File: src/rtl/id_ex_stage.sv
// ID/EX pipeline register built as a 2-entry skid buffer with immediate decode and x0 forcing.
// Optional write-back bypass into the captured operands is compiled in with ID_EX_WB_BYPASS_EN.
module id_ex_stage #(
   parameter int XLEN = 64
) (
   input  logic            clk,
   input  logic            rst,
   input  logic [31:0]     i,
   input  logic [XLEN-1:0] pc,
   input  logic [XLEN-1:0] rs1_data,
   input  logic [XLEN-1:0] rs2_data,
   input  logic            in_valid,
   output logic            in_ready,
   output logic            out_valid,
   input  logic            out_ready,
   input  logic            flush,
   input  logic            wb_write,
   input  logic [4:0]      wb_rd,
   input  logic [XLEN-1:0] wb_data,
   output logic [XLEN-1:0] ex_pc,
   output logic [XLEN-1:0] ex_rs1,
   output logic [XLEN-1:0] ex_rs2,
   output logic [XLEN-1:0] ex_imm,
   output logic [4:0]      ex_rd,
   output logic [6:0]      ex_opcode,
   output logic [2:0]      ex_funct3,
   output logic            ex_funct7b5,
   output logic            ex_illegal
);

   // state | meaning
   // EMPTY | no entry held
   // ONE   | slot0 holds the only entry
   // FULL  | slot0 oldest, slot1 newest; upstream stalled
   typedef enum logic [1:0] {EMPTY = 2'd0, ONE = 2'd1, FULL = 2'd2} state_t;

   typedef struct packed {
      logic [XLEN-1:0] pc;
      logic [XLEN-1:0] rs1;
      logic [XLEN-1:0] rs2;
      logic [XLEN-1:0] imm;
      logic [4:0]      rd;
      logic [6:0]      opcode;
      logic [2:0]      funct3;
      logic            funct7b5;
      logic            illegal;
   } entry_t;

   state_t          state, state_nxt;
   entry_t          slot0, slot1, entry_new;
   logic            in_xfer, out_xfer;
   logic            load0, load1, shift;
   logic [XLEN-1:0] imm_dec;
   logic            legal_op;
   logic [XLEN-1:0] rs1_src, rs2_src;

   assign in_xfer   = in_valid & in_ready;
   assign out_xfer  = out_valid & out_ready;
   assign out_valid = (state != EMPTY);

   always_comb begin
      imm_dec  = '0;
      legal_op = 1'b0;
      case (i[6:0])
         7'b0000011, 7'b0010011, 7'b0011011, 7'b1100111: begin
            imm_dec  = {{(XLEN-12){i[31]}}, i[31:20]};
            legal_op = 1'b1;
         end
         7'b0100011: begin
            imm_dec  = {{(XLEN-12){i[31]}}, i[31:25], i[11:7]};
            legal_op = 1'b1;
         end
         7'b1100011: begin
            imm_dec  = {{(XLEN-13){i[31]}}, i[31], i[7], i[30:25], i[11:8], 1'b0};
            legal_op = 1'b1;
         end
         7'b0110111, 7'b0010111: begin
            imm_dec  = {{(XLEN-32){i[31]}}, i[31:12], 12'b0};
            legal_op = 1'b1;
         end
         7'b1101111: begin
            imm_dec  = {{(XLEN-21){i[31]}}, i[31], i[19:12], i[20], i[30:21], 1'b0};
            legal_op = 1'b1;
         end
         7'b0110011, 7'b0111011, 7'b0001111, 7'b1110011: legal_op = 1'b1;
         default: ;
      endcase
   end

`ifdef ID_EX_WB_BYPASS_EN
   // A same-cycle write-back to the addressed register wins over the stale file read.
   assign rs1_src = (wb_write && wb_rd != 5'd0 && wb_rd == i[19:15]) ? wb_data : rs1_data;
   assign rs2_src = (wb_write && wb_rd != 5'd0 && wb_rd == i[24:20]) ? wb_data : rs2_data;
`else
   logic unused_wb;
   assign unused_wb = ^{wb_write, wb_rd, wb_data};
   assign rs1_src   = rs1_data;
   assign rs2_src   = rs2_data;
`endif

   always_comb begin
      entry_new          = '0;
      entry_new.pc       = pc;
      entry_new.rs1      = (i[19:15] == 5'd0) ? '0 : rs1_src;
      entry_new.rs2      = (i[24:20] == 5'd0) ? '0 : rs2_src;
      entry_new.imm      = imm_dec;
      entry_new.rd       = i[11:7];
      entry_new.opcode   = i[6:0];
      entry_new.funct3   = i[14:12];
      entry_new.funct7b5 = i[30];
      entry_new.illegal  = (i[1:0] != 2'b11) | ~legal_op;
   end

   always_comb begin
      state_nxt = state;
      load0     = 1'b0;
      load1     = 1'b0;
      shift     = 1'b0;
      case (state)
         EMPTY: if (in_xfer) begin
            state_nxt = ONE;
            load0     = 1'b1;
         end
         ONE: begin
            if (in_xfer && !out_xfer) begin
               state_nxt = FULL;
               load1     = 1'b1;
            end else if (!in_xfer && out_xfer) begin
               state_nxt = EMPTY;
            end else if (in_xfer && out_xfer) begin
               load0     = 1'b1;
            end
         end
         FULL: if (out_xfer) begin
            state_nxt = ONE;
            shift     = 1'b1;
         end
         default: state_nxt = EMPTY;
      endcase
      if (flush) begin
         state_nxt = EMPTY;
         load0     = 1'b0;
         load1     = 1'b0;
         shift     = 1'b0;
      end
   end

   always_ff @(posedge clk) begin
      if (rst) begin
         state    <= EMPTY;
         in_ready <= 1'b1;
         slot0    <= '0;
         slot1    <= '0;
      end else begin
         state    <= state_nxt;
         in_ready <= (state_nxt != FULL);
         if (load0)
            slot0 <= entry_new;
         else if (shift)
            slot0 <= slot1;
         if (load1)
            slot1 <= entry_new;
      end
   end

   assign ex_pc       = slot0.pc;
   assign ex_rs1      = slot0.rs1;
   assign ex_rs2      = slot0.rs2;
   assign ex_imm      = slot0.imm;
   assign ex_rd       = slot0.rd;
   assign ex_opcode   = slot0.opcode;
   assign ex_funct3   = slot0.funct3;
   assign ex_funct7b5 = slot0.funct7b5;
   assign ex_illegal  = slot0.illegal;

endmodule

File: config.mk
export PLATFORM = asap7
export DESIGN_NAME = id_ex_stage
export DESIGN_NICKNAME = d
export VERILOG_FILES = /design/src/rtl/id_ex_stage.sv
export SDC_FILE = /design/constraint.sdc
export NUM_CORES = 1
export LEC_CHECK = 0
export ABC_CLOCK_PERIOD_IN_PS = 205
export BUFFER_PORTS_ARGS = -buffer_cell BUFx2_ASAP7_75t_R
export CORE_ASPECT_RATIO = 1.2
export CORE_MARGIN = 1
export CORE_UTILIZATION = 29
export CORNER = BC
export CTS_BUF_LIST = BUFx4_ASAP7_75t_R
export CTS_CLUSTER_SIZE = 10
export DETAILED_ROUTE_END_ITERATION = 16
export HOLD_SLACK_MARGIN = 10.0
export SYNTH_ARGS = -nofsm -noshare
export SYNTH_HDL_FRONTEND = slang
export SYNTH_SLANG_ARGS = --single-unit
File: constraint.sdc
# times in ps, capacitances in fF
create_clock -name clk -period 205 [get_ports clk]
set_input_delay 0 -clock clk [delete_from_list [all_inputs] [get_ports clk]]
set_output_delay 0 -clock clk [all_outputs]
set_load 5 [all_outputs]
# --- Word level (Yosys, flattened, before mapping) ---
# Cells that the tools add are included.
word_totals:
  ff_bits: 549
  latch_bits: 0
  mem_bits_rw: 0
  romBits: 0
  out_inout_bits: 275
  word_cells: 78
  mem_count: 0
op_classes:
  add_sub_neg: 0
  n_mul: 0
  n_div: 0
  order_cmp: 0
  eq_ne: 17
  n_shift: 0
  muxes: 24
  n_bitwise: 4
  reduce_logical: 13
op_table:
  columns: ["operator", "count"]
  rows:
  - ["$mux 273", 2]
  - ["$pmux 64 s5", 1]
  - ["$mux 64", 2]
  - ["$eq 7x6->1 const B", 4]
  - ["$eq 7x7->1 const B", 4]
  - ["$eq 7x5->1 const B", 3]
  - ["$reduce_or 13->1", 1]
  - ["$mux 1", 12]
  - ["$logic_not 5->1", 2]
  - ["$mux 2", 5]
  - ["$eq 7x2->1 const B", 1]
  - ["$eq 7x4->1 const B", 1]
  - ["$pmux 2 s3", 1]
  - ["$ne 2x2->1 const B", 2]
  - ["$reduce_bool 2->1", 2]
  - ["$reduce_or 4->1", 1]
  - ["$logic_and 1x1->1", 3]
  - ["$and 1x1->1", 2]
  - ["$eq 2x1->1 const B", 1]
  - ["$eq 2x2->1 const B", 1]
  - ["$logic_not 1->1", 2]
  - ["$logic_not 2->1", 1]
  - ["$pmux 1 s2", 1]
  - ["$reduce_or 2->1", 1]
  - ["2 further kinds", 2]

# --- Logic depth before layout (Yosys ltp) ---
# Gate-level depths: netlist of the first run.
logic_depth:
  ltp_word: 9
  depth_mapped: 9

# --- Worst setup path before layout of the first run ---
# OpenSTA, ideal clock, no wires.
synth_path:
  path_type: "register -> register"
  startpoint: "register state[1]"
  endpoint: "register slot1[247] (netlist name)"
  setup_time_ps: 15.2
  arrival_ps: 193.5
  slack_ps: -3.7
  stages_incl_launch_ff: 10
  n_path_buf: 4
  cell_sequence: "DFFHQNx1 -> BUFx6f -> INVx2 -> OR3x1 -> OR3x1 -> BUFx3 -> BUFx3 -> BUFx3 -> NAND2x1 -> OA211x2"
synth_between:
  elab_chain_len: 7
synth_lines:
  columns: ["item", "line_no", "text"]
  rows:
  - ["start, declared", "49", "state_t state, state_nxt;"]
  - ["start signal, assigned", "155", "state <= state_nxt;"]
  - ["$reduce_bool 2->1", "59", "assign out_valid = (state != EMPTY);"]
  - ["$and 1x1->1", "58", "assign out_xfer = out_valid & out_ready;"]
  - ["$logic_not 1->1", "125", "if (in_xfer && !out_xfer) begin"]
  - ["$logic_and 1x1->1", "125", null]
  - ["$mux 1", "125", null]
  - ["$mux 1 (*)", "119", "case (state)"]
  - ["$mux 1 (*)", "140", "if (flush) begin"]
  - ["end signal, assigned", "162", "slot1 <= entry_new;"]
  - ["end, declared", "50", "entry_t slot0, slot1, entry_new;"]
# Mark *: on every way between the ends. The rest lies on a longest branch, timed or not.
# A chain may end at the register's enable or synchronous reset.

# --- Final worst setup path of the first run ---
layout_path:
  startpoint: "register state[1]"
  endpoint: "register slot0, in the netlist ex_rs1[37]"
layout_between:
  elab_chain_len: 9
layout_lines:
  columns: ["item", "line_no", "text"]
  rows:
  - ["$reduce_bool 2->1", "59", null]
  - ["$and 1x1->1", "58", null]
  - ["$logic_and 1x1->1", "130", "end else if (in_xfer && out_xfer) begin"]
  - ["$mux 1", "130", null]
  - ["$mux 1", "128", "end else if (!in_xfer && out_xfer) begin"]
  - ["$mux 1", "125", null]
  - ["$pmux 1 s2", "119", null]
  - ["$mux 1", "140", null]
  - ["$mux 273 or $reduce_bool 2->1 (tied branches)", null, null]
  - ["end signal, assigned", "158", "slot0 <= entry_new;"]
  - ["end signal, assigned", "160", "slot0 <= slot1;"]
  - ["end, declared", "50", null]
# Parallel ways exist; a longest one is shown, timed or not.

==> metrics, run 1 <==
outcome=finished with violations; failing checks=setup timing; Final Skew=~5.2 ps; Clock Path Buffers=3; RSZ-0062 raised after global routing=true; first-pass GRT wire length=roughly 15,000 um; Ys Warns=1; Yosys top cell area share=0.424; DR vias/cell=between 6 and 7; crit path DAT=303 ps; Min Hold Slack=about 7.5 ps; Worst EP required=286 ps; most frequent cells in the layout=2,083 x BUFx2, 485 x DFFHQNx1, 458 x OA211x2; drc violations=0; DR pass1 iterations=4; CP delay by family, top=buffers and inverters; pre-CTS setup slack=-20.7 ps; final hold viol count=0; WL final=about 12,000 um; DRT iter0 DRCs=~760; Worst Setup End Kind=register; GR Util All Layers=0.0894; Worst-path clk slew=between 10 and 15 ps; CTS buffer count=between 80 and 90; area of the multi-input gates=153 um^2; area delta synth->final=56.2%; Synth Cell Area=333 um^2; Nets=approximately 5,000; Final Worst Setup Slack=-17.1 ps; setup TNS=-3562 ps; Hold WC Path Type=in2reg; cell count after synthesis=2,692; Crit path largest cell delay=between 40 and 50 ps; hold_sp=pc[38]; reg-to-reg endpoint=ex_rs1[37]; final max-slew violation count=0; Buf/Inv on CP=4; Die Ht=about 39 um; Core Util, Final=0.456; vias in the first global route=~27,000; Int Pwr=between 6 and 7 mW; H-tree depth=3; post-route cell area=~520 um^2; minimum clock period=about 220 ps; Crit Path Max Fanout=37; CP Cell Sequence=INVx3 > BUFx3 > AND4x2 > BUFx6f > BUFx12f > NAND2x1 > OA211x2 > OA21x2; FF-to-FF Start=state[1]; DP HPWL=between 6000 and 7000 um; syn_nets=approximately 3,000; highest-delay cell along the critical path=DFFHQNx1; worst r2r path cells=8; CTS tree=done; max_slew headroom=0.581; row count=approximately 140; commonest non-fill, non-tap cell in the layout=BUFx2; max-cap violations=0; Static Leak=about 380 nW; final worst path period share=1.08; sequential share of power=0.449; GRT overflow=0; Synth area leaders=DFFHQNx1 42%, OA211x2 16%, NAND2x1 8.3%, OA21x2 6.9%, INVx1 5.5%; worst setup path endpoint=ex_rs1[37]; Clock Sinks=about 490; #FFs+latches synth=485; final cell count without fillers=5,182; initial core utilization=0.292; critical path class=reg2reg; final setup fails=roughly 420; area leader, netlist=DFFHQNx1; max frequency=4500 MHz; Die Wd=between 30 and 40 um; unique cell type count in the Yosys netlist=28; sequential standard cell area=about 140 um^2; total design power=roughly 8.4 mW; number of top-level pins=approximately 570; Crit. path cell count=8; CTS root buf=BUFx4; Max VDD drop=between 4 and 5 mV; Pwr Density=~16,000 nW/um^2; Sw Share=0.264; sequential element share of the synthesized area=0.424; FILL cells=about 4,800; fraction of layout cells with a size suffix above 1=0.673; Gate power share=0.213; placed cell area=about 380 um^2; largest net degree at the start of global routing=80; via count=34,500; placed insts=between 3,000 and 4,000; P_sw=2.22 mW; full die area=between 1000 and 1500 um^2; Core ar.=approximately 1100 um^2; syn avg cell area=between 0.1 and 0.15 um^2; Worst-Skew Late Latency=roughly 86 ps; Slew @ Worst Pin=134 ps; I/O Buffers=~500; GPL Wtd Cong=between 0.5 and 0.6; reg2reg setup slack=-17 ps; # diodes=0; routed length per placed instance=2.28 um; antenna viol nets, final=0; Clock Power Share=0.338; startpoint types=register; Critical path origin=state[1]
[timing repair]
| action | 4_1_cts | 5_1_grt |
|---|---|---|
| endpoints found under the setup margin | 434 | 476 |
| pin swaps | 21 | 50 |
| gates resized for setup | 60 | 111 |
| hold endpoints to repair | 485 | 480 |
| gates cloned | 8 | 21 |
| hold buffers | 715 | 864 |
| setup buffers | 10 | 17 |
[worst min-delay path, cell delays in order]
cell and delay (ps):
BUFx2 10, BUFx2 12, BUFx2 12, BUFx2 12, BUFx2 12, BUFx2 12
BUFx2 13, OA211x2 21
[power by group through the flow]
stage / registers (mW) / logic [mW] / clock network [mW]
6_report: 3.78 / 1.79 / 2.85
5_1_grt: 3.78 / 1.85 / 3.01
4_1_cts: 3.78 / 1.35 / 2.87
3_5_place_dp: 3.89 / 1.03 / 0
3_3_place_gp: 3.89 / 1.03 / 0
2_1_floorplan: 3.89 / 0.704 / 0
[cells in the mapped netlist (all sizes together)]
master and instances:
AOI211 1, NAND2 315, OR3 7, AND5 8, AND2 89, OA21 226
INV 419, AOI21 3, AO22 14, DFFHQN 485, AND4 7, OR5 2
AO21 156, AO32 3, AND3 146, NOR2 12, AOI221 16, OR2 36
BUF 281, AO221 4, OR4 4, OA211 458
[routing by layer]
| metal | up-vias | track usage | routed length, um |
|---|---|---|---|
| M5 | 2 | 0.0294 | 513 |
| M7 | - | 0 | 4 |
| M4 | 480 | 0.0303 | 1470 |
| M2 | 18100 | 0.206 | 4040 |
| M1 | 13200 | - | - |
| M6 | 2 | 0 | 0 |
| M3 | 2681 | 0.173 | 5800 |
[kinds of logic (layout without fill, tap and decap cells)]
family                 count (synthesis)  count (layout)  synth area share
DFF                                  485             485             0.424
buffers and inverters                700            2847             0.119
and+or+nand+nor                      626             626             0.166
AOI/OAI and AO/OA                    881             881             0.290
[cell type report]
| class | count | share of cell area |
|---|---|---|
| clock buffer | 124 | 0.0243 |
| clock inverter | 17 | 0.00207 |
| timing repair buffer | 2287 | 0.354 |
| multi-input combinational | 1507 | 0.294 |
| sequential | 485 | 0.272 |
| tap | 343 | 0.0192 |
| inverter | 419 | 0.0353 |
[registers in the layout (all words and copies together) (netlist names)]
signal / flops
ex_rs1: 64
ex_rd: 5
ex_rs2: 64
state: 2
ex_opcode: 7
slot1: 241
ex_funct3: 3
ex_pc: 64
ex_illegal: 1
ex_funct7b5: 1
in_ready: 1
ex_imm: 32
[worst min-delay path by stage]
stage / to / slack [ps] / cells after the start
after global routing: slot1[227] / -4 / 8
after CTS: ex_rs1[59] / -66 / 3
after floorplan: state[1] / 6 / 2
after global placement: slot1[224] / 24 / 2
final: slot1[247] / 8 / 8
after detailed placement: slot1[259] / 24 / 2
No activity file was read; power rests on OpenSTA's default activity.
==> run 2, diff against run 1 <==
--- a/config.mk
+++ b/config.mk
@@ -5,6 +5,7 @@
 export SDC_FILE = /design/constraint.sdc
 export NUM_CORES = 1
 export LEC_CHECK = 0
+export ABC_AREA = 1
 export ABC_CLOCK_PERIOD_IN_PS = 205
 export BUFFER_PORTS_ARGS = -buffer_cell BUFx2_ASAP7_75t_R
 export CORE_ASPECT_RATIO = 1.2
@@ -15,6 +16,7 @@
 export CTS_CLUSTER_SIZE = 10
 export DETAILED_ROUTE_END_ITERATION = 16
 export HOLD_SLACK_MARGIN = 10.0
+export SETUP_SLACK_MARGIN = 20.0
 export SYNTH_ARGS = -nofsm -noshare
 export SYNTH_HDL_FRONTEND = slang
 export SYNTH_SLANG_ARGS = --single-unit
==> run 2 against run 1 <==
  * The run ends with hold timing, setup timing unresolved
  * Sequential cell count did not move
  * Clock power hardly changed
  * Core utilization is 0.86 points higher
  * Final area is 7.8% higher
  * Synthesized area increased by 5.6%
  * Combinational power is 28% higher
  * Synthesized cell count is 6.1% higher
  * Die area grew 5.3%
  * Routed wire length increased by 5.2%
  * Final cell count grew 6.2%
==> metrics, run 2 <==
GPL Wtd Cong=about 0.54; largest family of logic cells by synthesized area=compound AO/OA/AOI/OAI gates; final setup fails=364; I/O Buffers=503; Synth async-reset ratio=0; Die Wd=between 30 and 40 um; failing checks=hold timing, setup timing; GR Util All Layers=0.0876; post-synthesis simple-gate area fraction=0.221; Worst Setup End Kind=register; H-tree depth=3; xor and xnor area share after synthesis=0; most frequent cells in the layout=2,144 x BUFx2, 482 x DFFHQNx1, 435 x AO21x1; WL final=approximately 12,000 um; grt M3 use=0.168; placed insts=3,620; final cell count without fillers=between 5,000 and 6,000; critical path class=reg2reg; max frequency=~4200 MHz; CTS root buf=BUFx4; CTS buffer count=just under 90; Post-synth top flop=DFFHQNx1; Worst EP required=roughly 280 ps; antenna viol nets, final=0; Crit path largest cell delay=44 ps; max reg flops=about 240; drc violations=0; highest-delay cell along the critical path=DFFHQNx2; # diodes=0; Clock Path Buffers=3; Die Ht=40.2 um; final hold viol count=5; top cells by count, synth=498 x NAND2x1, 485 x DFFHQNx1, 436 x AO21x1, 279 x AOI21x1, 270 x INVx1; Static Leak=383 nW; commonest non-fill, non-tap cell in the layout=BUFx2; routed length per placed instance=between 2 and 2.5 um; full die area=around 1400 um^2; max-cap violations=0; GRT overflow=0; crit path DAT=308 ps; Min Hold Slack=-15.5 ps; CP Cell Sequence=BUFx6f > NAND2x2 > NOR2x2 > BUFx6f > BUFx12f > NAND2x2 > AO21x1 > AND3x1; Max VDD drop=around 5.7 mV; area leader, netlist=DFFHQNx1; Final Worst Setup Slack=-30.6 ps; Largest Register=slot1; Worst-path clk slew=around 13 ps; post-route cell area=between 500 and 600 um^2; row count=between 100 and 150; DP HPWL=slightly below 7000 um; DR pass1 iterations=4; Top Usage Layer GRT=M2; DRT iter0 DRCs=~450; Pwr Density=16,100 nW/um^2; Worst-Skew Late Latency=between 80 and 90 ps; first-pass GRT wire length=15,200 um; outcome=finished with violations; initial core utilization=0.291; final worst path period share=1.15; Crit Path Max Fanout=34; minimum clock period=between 200 and 250 ps; CTS tree=done; largest net degree at the start of global routing=a little under 70; post-synthesis compound-gate area fraction=0.276; Nets=5,398; max_slew headroom=0.511; sequential element share of the synthesized area=0.402; number of top-level pins=approximately 570; Synth area leaders=DFFHQNx1 40%, NAND2x1 12%, AO21x1 11%, AOI21x1 9.2%, NOR2x1 5.4%; syn avg cell area=about 0.12 um^2; post-synthesis adder-cell area fraction=0; Yosys top cell area share=0.402; Clock Sinks=485; final max-slew violation count=0; Slew @ Worst Pin=~160 ps; most frequent cell after synthesis=NAND2x1; M2 usage=0.209; cell count after synthesis=approximately 2,900; DR vias/cell=between 6 and 7; Final Skew=between 5 and 6 ps; RSZ-0062 raised after global routing=true; Core Util, Final=0.464; vias in the first global route=~28,000; Synth Cell Area=between 300 and 400 um^2; GR Util M4=0.0292; Hold WC Path Type=in2reg; fraction of layout cells with a size suffix above 1=0.564; placed cell area=slightly above 400 um^2; syn_nets=around 3,200; via count=around 36,000; startpoint types=register; Core ar.=around 1200 um^2; unique cell type count in the Yosys netlist=28; Ys Warns=1; #FFs+latches synth=roughly 490; area delta synth->final=59.5%
==> run 2: cell count changes in the layout (fill, tap and decap cells not counted), sizes merged, moves of 83 or more <==
cell   change
OA211    -457
AO21     +280
AOI21    +276
NOR2     +212
NAND2    +187
INV      -143
BUF      +126
AND2      -86
OAI21     +83
==> run 2: worst paths after layout <==
| path | start | endpoint | slack [ps] | cells after the start |
|---|---|---|---|---|
| worst max register to register | state[0] | ex_rs1[52] | -31 | 8 |
| worst min register to register | slot1[1] | slot1[1] | 36 | 1 |
| worst max-delay path | state[0] | ex_rs1[52] | -31 | 8 |
| worst min-delay path | rs1_data[60] | ex_rs1[60] | -15 | 7 |
==> run 2: timing repair <==
action                                 4_1_cts  5_1_grt
endpoints found under the hold margin      485      484
setup buffers                                9       33
hold buffers                               758      918
pin swaps                                   32       43
setup endpoints to repair                  499      509
resized for setup                          171      124
gates cloned                                10       15
==> run 2: metal layers <==
layer  part of all wire  up-vias  wire (um)
M4                 0.12      388       1470
M7                    0        -          0
M6              0.00016        0          2
M3                 0.49     2639       6090
M5                0.033        2        410
M1                    -    13700          -
M2                 0.36    18900       4460
==> run 2: cell type report <==
cell class	count	area (um^2)
Timing Repair Buffer	2412	198
Tap cell	353	10.3
Multi-Input combinational cell	1834	185
Fill cell	5054	648
Sequential cell	485	141
Inverter	276	12.5
Clock buffer	125	12.8
Clock inverter	14	0.919
Timing Repair inverter	3	0.379
==> run 2: power breakdown <==
part	internal, mW	switching (mW)	leakage, nW
Clock	1.46	1.39	10.1
Combinational	1.21	1.09	294
Sequential	3.75	0.105	79.5
Total	6.42	2.59	383
==> run 2: per-stage QoR <==
stage	setup TNS (ps)	power [mW]	setup slack (ps)
3_5_place_dp	-11.8	5.42	-6.39
4_1_cts	-34.3	8.56	-2.36
2_1_floorplan	0	5.06	9.68
5_1_grt	-6398	9.25	-38.4
3_3_place_gp	-61.9	5.42	-5.35
6_report	-2733	9.01	-30.6
==> run 2: logic make-up (layout without fill, tap and decap cells) <==
kind of cell,after synthesis,in the layout
AND/OR/NAND/NOR,875,875
flip-flops,485,485
AO/OA/AOI/OAI,959,959
buffers and inverters,537,2830
==> run 2: critical path: cells and delay by family (launching register included) <==
kind	cells	cell delay, ps
buffers and inverters	3	46
flip-flops	1	44
AO/OA/AOI/OAI	1	17
AND/OR/NAND/NOR	4	68
==> run 3, diff against run 2 <==
--- a/config.mk
+++ b/config.mk
@@ -6,7 +6,7 @@
 export NUM_CORES = 1
 export LEC_CHECK = 0
 export ABC_AREA = 1
-export ABC_CLOCK_PERIOD_IN_PS = 205
+export ABC_CLOCK_PERIOD_IN_PS = 210
 export BUFFER_PORTS_ARGS = -buffer_cell BUFx2_ASAP7_75t_R
 export CORE_ASPECT_RATIO = 1.2
 export CORE_MARGIN = 1
@@ -17,6 +17,7 @@
 export DETAILED_ROUTE_END_ITERATION = 16
 export HOLD_SLACK_MARGIN = 10.0
 export SETUP_SLACK_MARGIN = 20.0
+export SLEW_MARGIN = 20
 export SYNTH_ARGS = -nofsm -noshare
 export SYNTH_HDL_FRONTEND = slang
 export SYNTH_SLANG_ARGS = --single-unit
==> constraint.sdc (replaced) <==
# times in ps, capacitances in fF
create_clock -name clk -period 210 [get_ports clk]
set_input_delay 0 -clock clk [delete_from_list [all_inputs] [get_ports clk]]
set_output_delay 0 -clock clk [all_outputs]
set_load 5 [all_outputs]
==> run 3 against run 2 <==
  * The run still ends with hold timing, setup timing unresolved
  * Non-clock buffer count grew 48
  * Count of clock-buffer cells in the layout shrank 1
  * Maximum frequency grew 8.1%
  * Sequential power shrank 2%
  * Power shrank 2.0%
  * Via count grew 0.91%
  * Critical path depth is the same
  * Sequential share of layout area shrank 0.31 points
  * Largest cell class unchanged
  * Die area is the same
==> metrics, run 3 (synthesis results as in run 2) <==
worst setup path endpoint=ex_pc[7]; highest-delay cell along the critical path=DFFHQNx2; Min Hold Slack=-20.3 ps; CP Cell Sequence=NOR2x2 > NOR2x2 > BUFx6f > AO21x2 > BUFx12f > BUFx12f > NOR2x2 > OA21x2; Worst-Skew Late Latency=roughly 86 ps; most used cell, CP=NOR2x2; final cell count without fillers=5,552; final worst path period share=1.04; worst r2r path cells=8; area delta synth->final=61.4%; routed length per placed instance=~2.3 um; first-pass GRT wire length=between 15,000 and 20,000 um; FF-to-FF Start=state[0]; DP HPWL=~6800 um; Crit Path Max Fanout=7; final setup fails=~120; CTS root buf=BUFx4; Final Worst Setup Slack=-8.00 ps; Buf/Inv on CP=3; via count=~36,000; FILL cells=approximately 5,000; max frequency=about 4600 MHz; Int Pwr=roughly 6.3 mW; Worst Setup End Kind=register; minimum clock period=about 220 ps; CTS tree=done; Core ar.=approximately 1200 um^2; Clock Sinks=between 400 and 500; Static Leak=around 390 nW; max reg flops=between 200 and 250; startpoint types=register; total design power=8.83 mW; placed insts=3,608; most frequent cells in the layout=2,152 x BUFx2, 482 x DFFHQNx1, 435 x AO21x1; I/O Buffers=503; reg-to-reg endpoint=ex_pc[7]; DR pass1 iterations=4; final max-slew violation count=0; Nets=between 5,000 and 6,000; Hold WC Path Type=in2reg; reg2reg setup slack=-8 ps; antenna viol nets, final=0; RSZ-0062 raised after global routing=true; sequential share of power=0.427; row count=between 100 and 150; max_slew headroom=0.504; Slew @ Worst Pin=around 160 ps; DR vias/cell=about 6.5; commonest non-fill, non-tap cell in the layout=BUFx2; # diodes=0; outcome=finished with violations; number of top-level pins=~570; Clock Path Buffers=3; Critical path origin=state[0]; drc violations=0; Max VDD drop=~7.6 mV; Crit. path cell count=8; CTS buffer count=88; H-tree depth=3; GR Util All Layers=0.0892; WL final=roughly 13,000 um; full die area=~1400 um^2; largest net degree at the start of global routing=73; Largest Register=slot1; Pwr Density=between 15,000 and 20,000 nW/um^2; Gate power share=0.257; Sw Share=0.288; Worst EP required=approximately 280 ps; pre-CTS setup slack=about 2.1 ps; crit path DAT=292 ps; Crit path largest cell delay=slightly above 50 ps; Final Skew=7.74 ps; initial core utilization=0.291; GPL Wtd Cong=between 0.5 and 0.6; Die Wd=~34 um; critical path class=reg2reg; failing checks=hold timing, setup timing; Worst-path clk slew=~14 ps; final hold viol count=9; P_sw=between 2 and 3 mW; DRT iter0 DRCs=~370; vias in the first global route=approximately 28,000; fraction of layout cells with a size suffix above 1=0.566; GRT overflow=0; max-cap violations=0; Die Ht=approximately 40 um; Clock Power Share=0.316; CP delay by family, top=buffers and inverters
run 3: changes by cell type in the layout (fill, tap and decap cells not counted), sizes merged:
cell  previous run  this run
BUF           2537      2584
AND2             3         5
INV            293       294
run 3: per-layer routing:
metal,vias to the layer above,track usage,routed length [um]
M1,13800,-,-
M2,18900,0.211,4470
M3,2794,0.169,6290
M4,414,0.0337,1610
M5,2,0.0248,464
M6,2,0,3
M7,-,0,0
run 3: layout make-up:
type / instances / area (um^2) / share of cell area
tap: 353 / 10.3 / 0.0181
clock buffer: 124 / 12.7 / 0.0223
inverter: 276 / 12.6 / 0.0221
timing repair buffer: 2460 / 205 / 0.361
multi-input combinational: 1836 / 185 / 0.325
timing repair inverter: 1 / 0.146 / 0.000257
clock inverter: 17 / 1.11 / 0.00195
sequential: 485 / 141 / 0.249
run 3: worst min path at each step:
stage,from,endpoint,slack (ps),cells past startpoint
floorplan,i[30],slot1[27],0.2,2
global placement,pc[17],slot1[226],18,2
detailed placement,pc[7],slot1[216],18,2
CTS,rs1_data[18],ex_rs1[18],-66,4
global route,rs1_data[48],ex_rs1[48],-29,7
finish,rs1_data[48],ex_rs1[48],-20,7
run 3: stage by stage:
| stage | utilization | setup TNS [ps] | instance area [um^2] |
|---|---|---|---|
| 6_report | 0.470 | -272 | 568 |
| 5_1_grt | 0.470 | -1859 | 568 |
| 4_1_cts | 0.395 | 0 | 478 |
| 3_5_place_dp | 0.331 | 0 | 400 |
| 3_3_place_gp | 0.331 | 0 | 400 |
| 2_1_floorplan | - | 0 | 359 |
run 3: worst reg2reg max path: stages, from the launching register on:
cell and delay, ps:
DFFHQNx2 52, NOR2x2 15, NOR2x2 13, BUFx6f 16, AO21x2 27, BUFx12f 22, BUFx12f 35, NOR2x2 13
OA21x2 16
run 3: timing repair:
item	in CTS	in global routing
setup buffers	10	62
gates resized for setup	146	226
gates cloned	10	38
pin swaps	7	57
setup endpoints to repair	482	511
endpoints found under the hold margin	485	481
hold buffers	757	926
run 3: power groups by stage:
| stage | combinational [mW] | sequential [mW] | clock [mW] |
|---|---|---|---|
| CTS | 1.75 | 3.76 | 2.81 |
| detailed placement | 1.39 | 3.87 | 0 |
| global route | 2.34 | 3.78 | 2.94 |
| finish | 2.26 | 3.77 | 2.79 |
| global placement | 1.39 | 3.87 | 0 |
| floorplan | 1.06 | 3.86 | 0 |
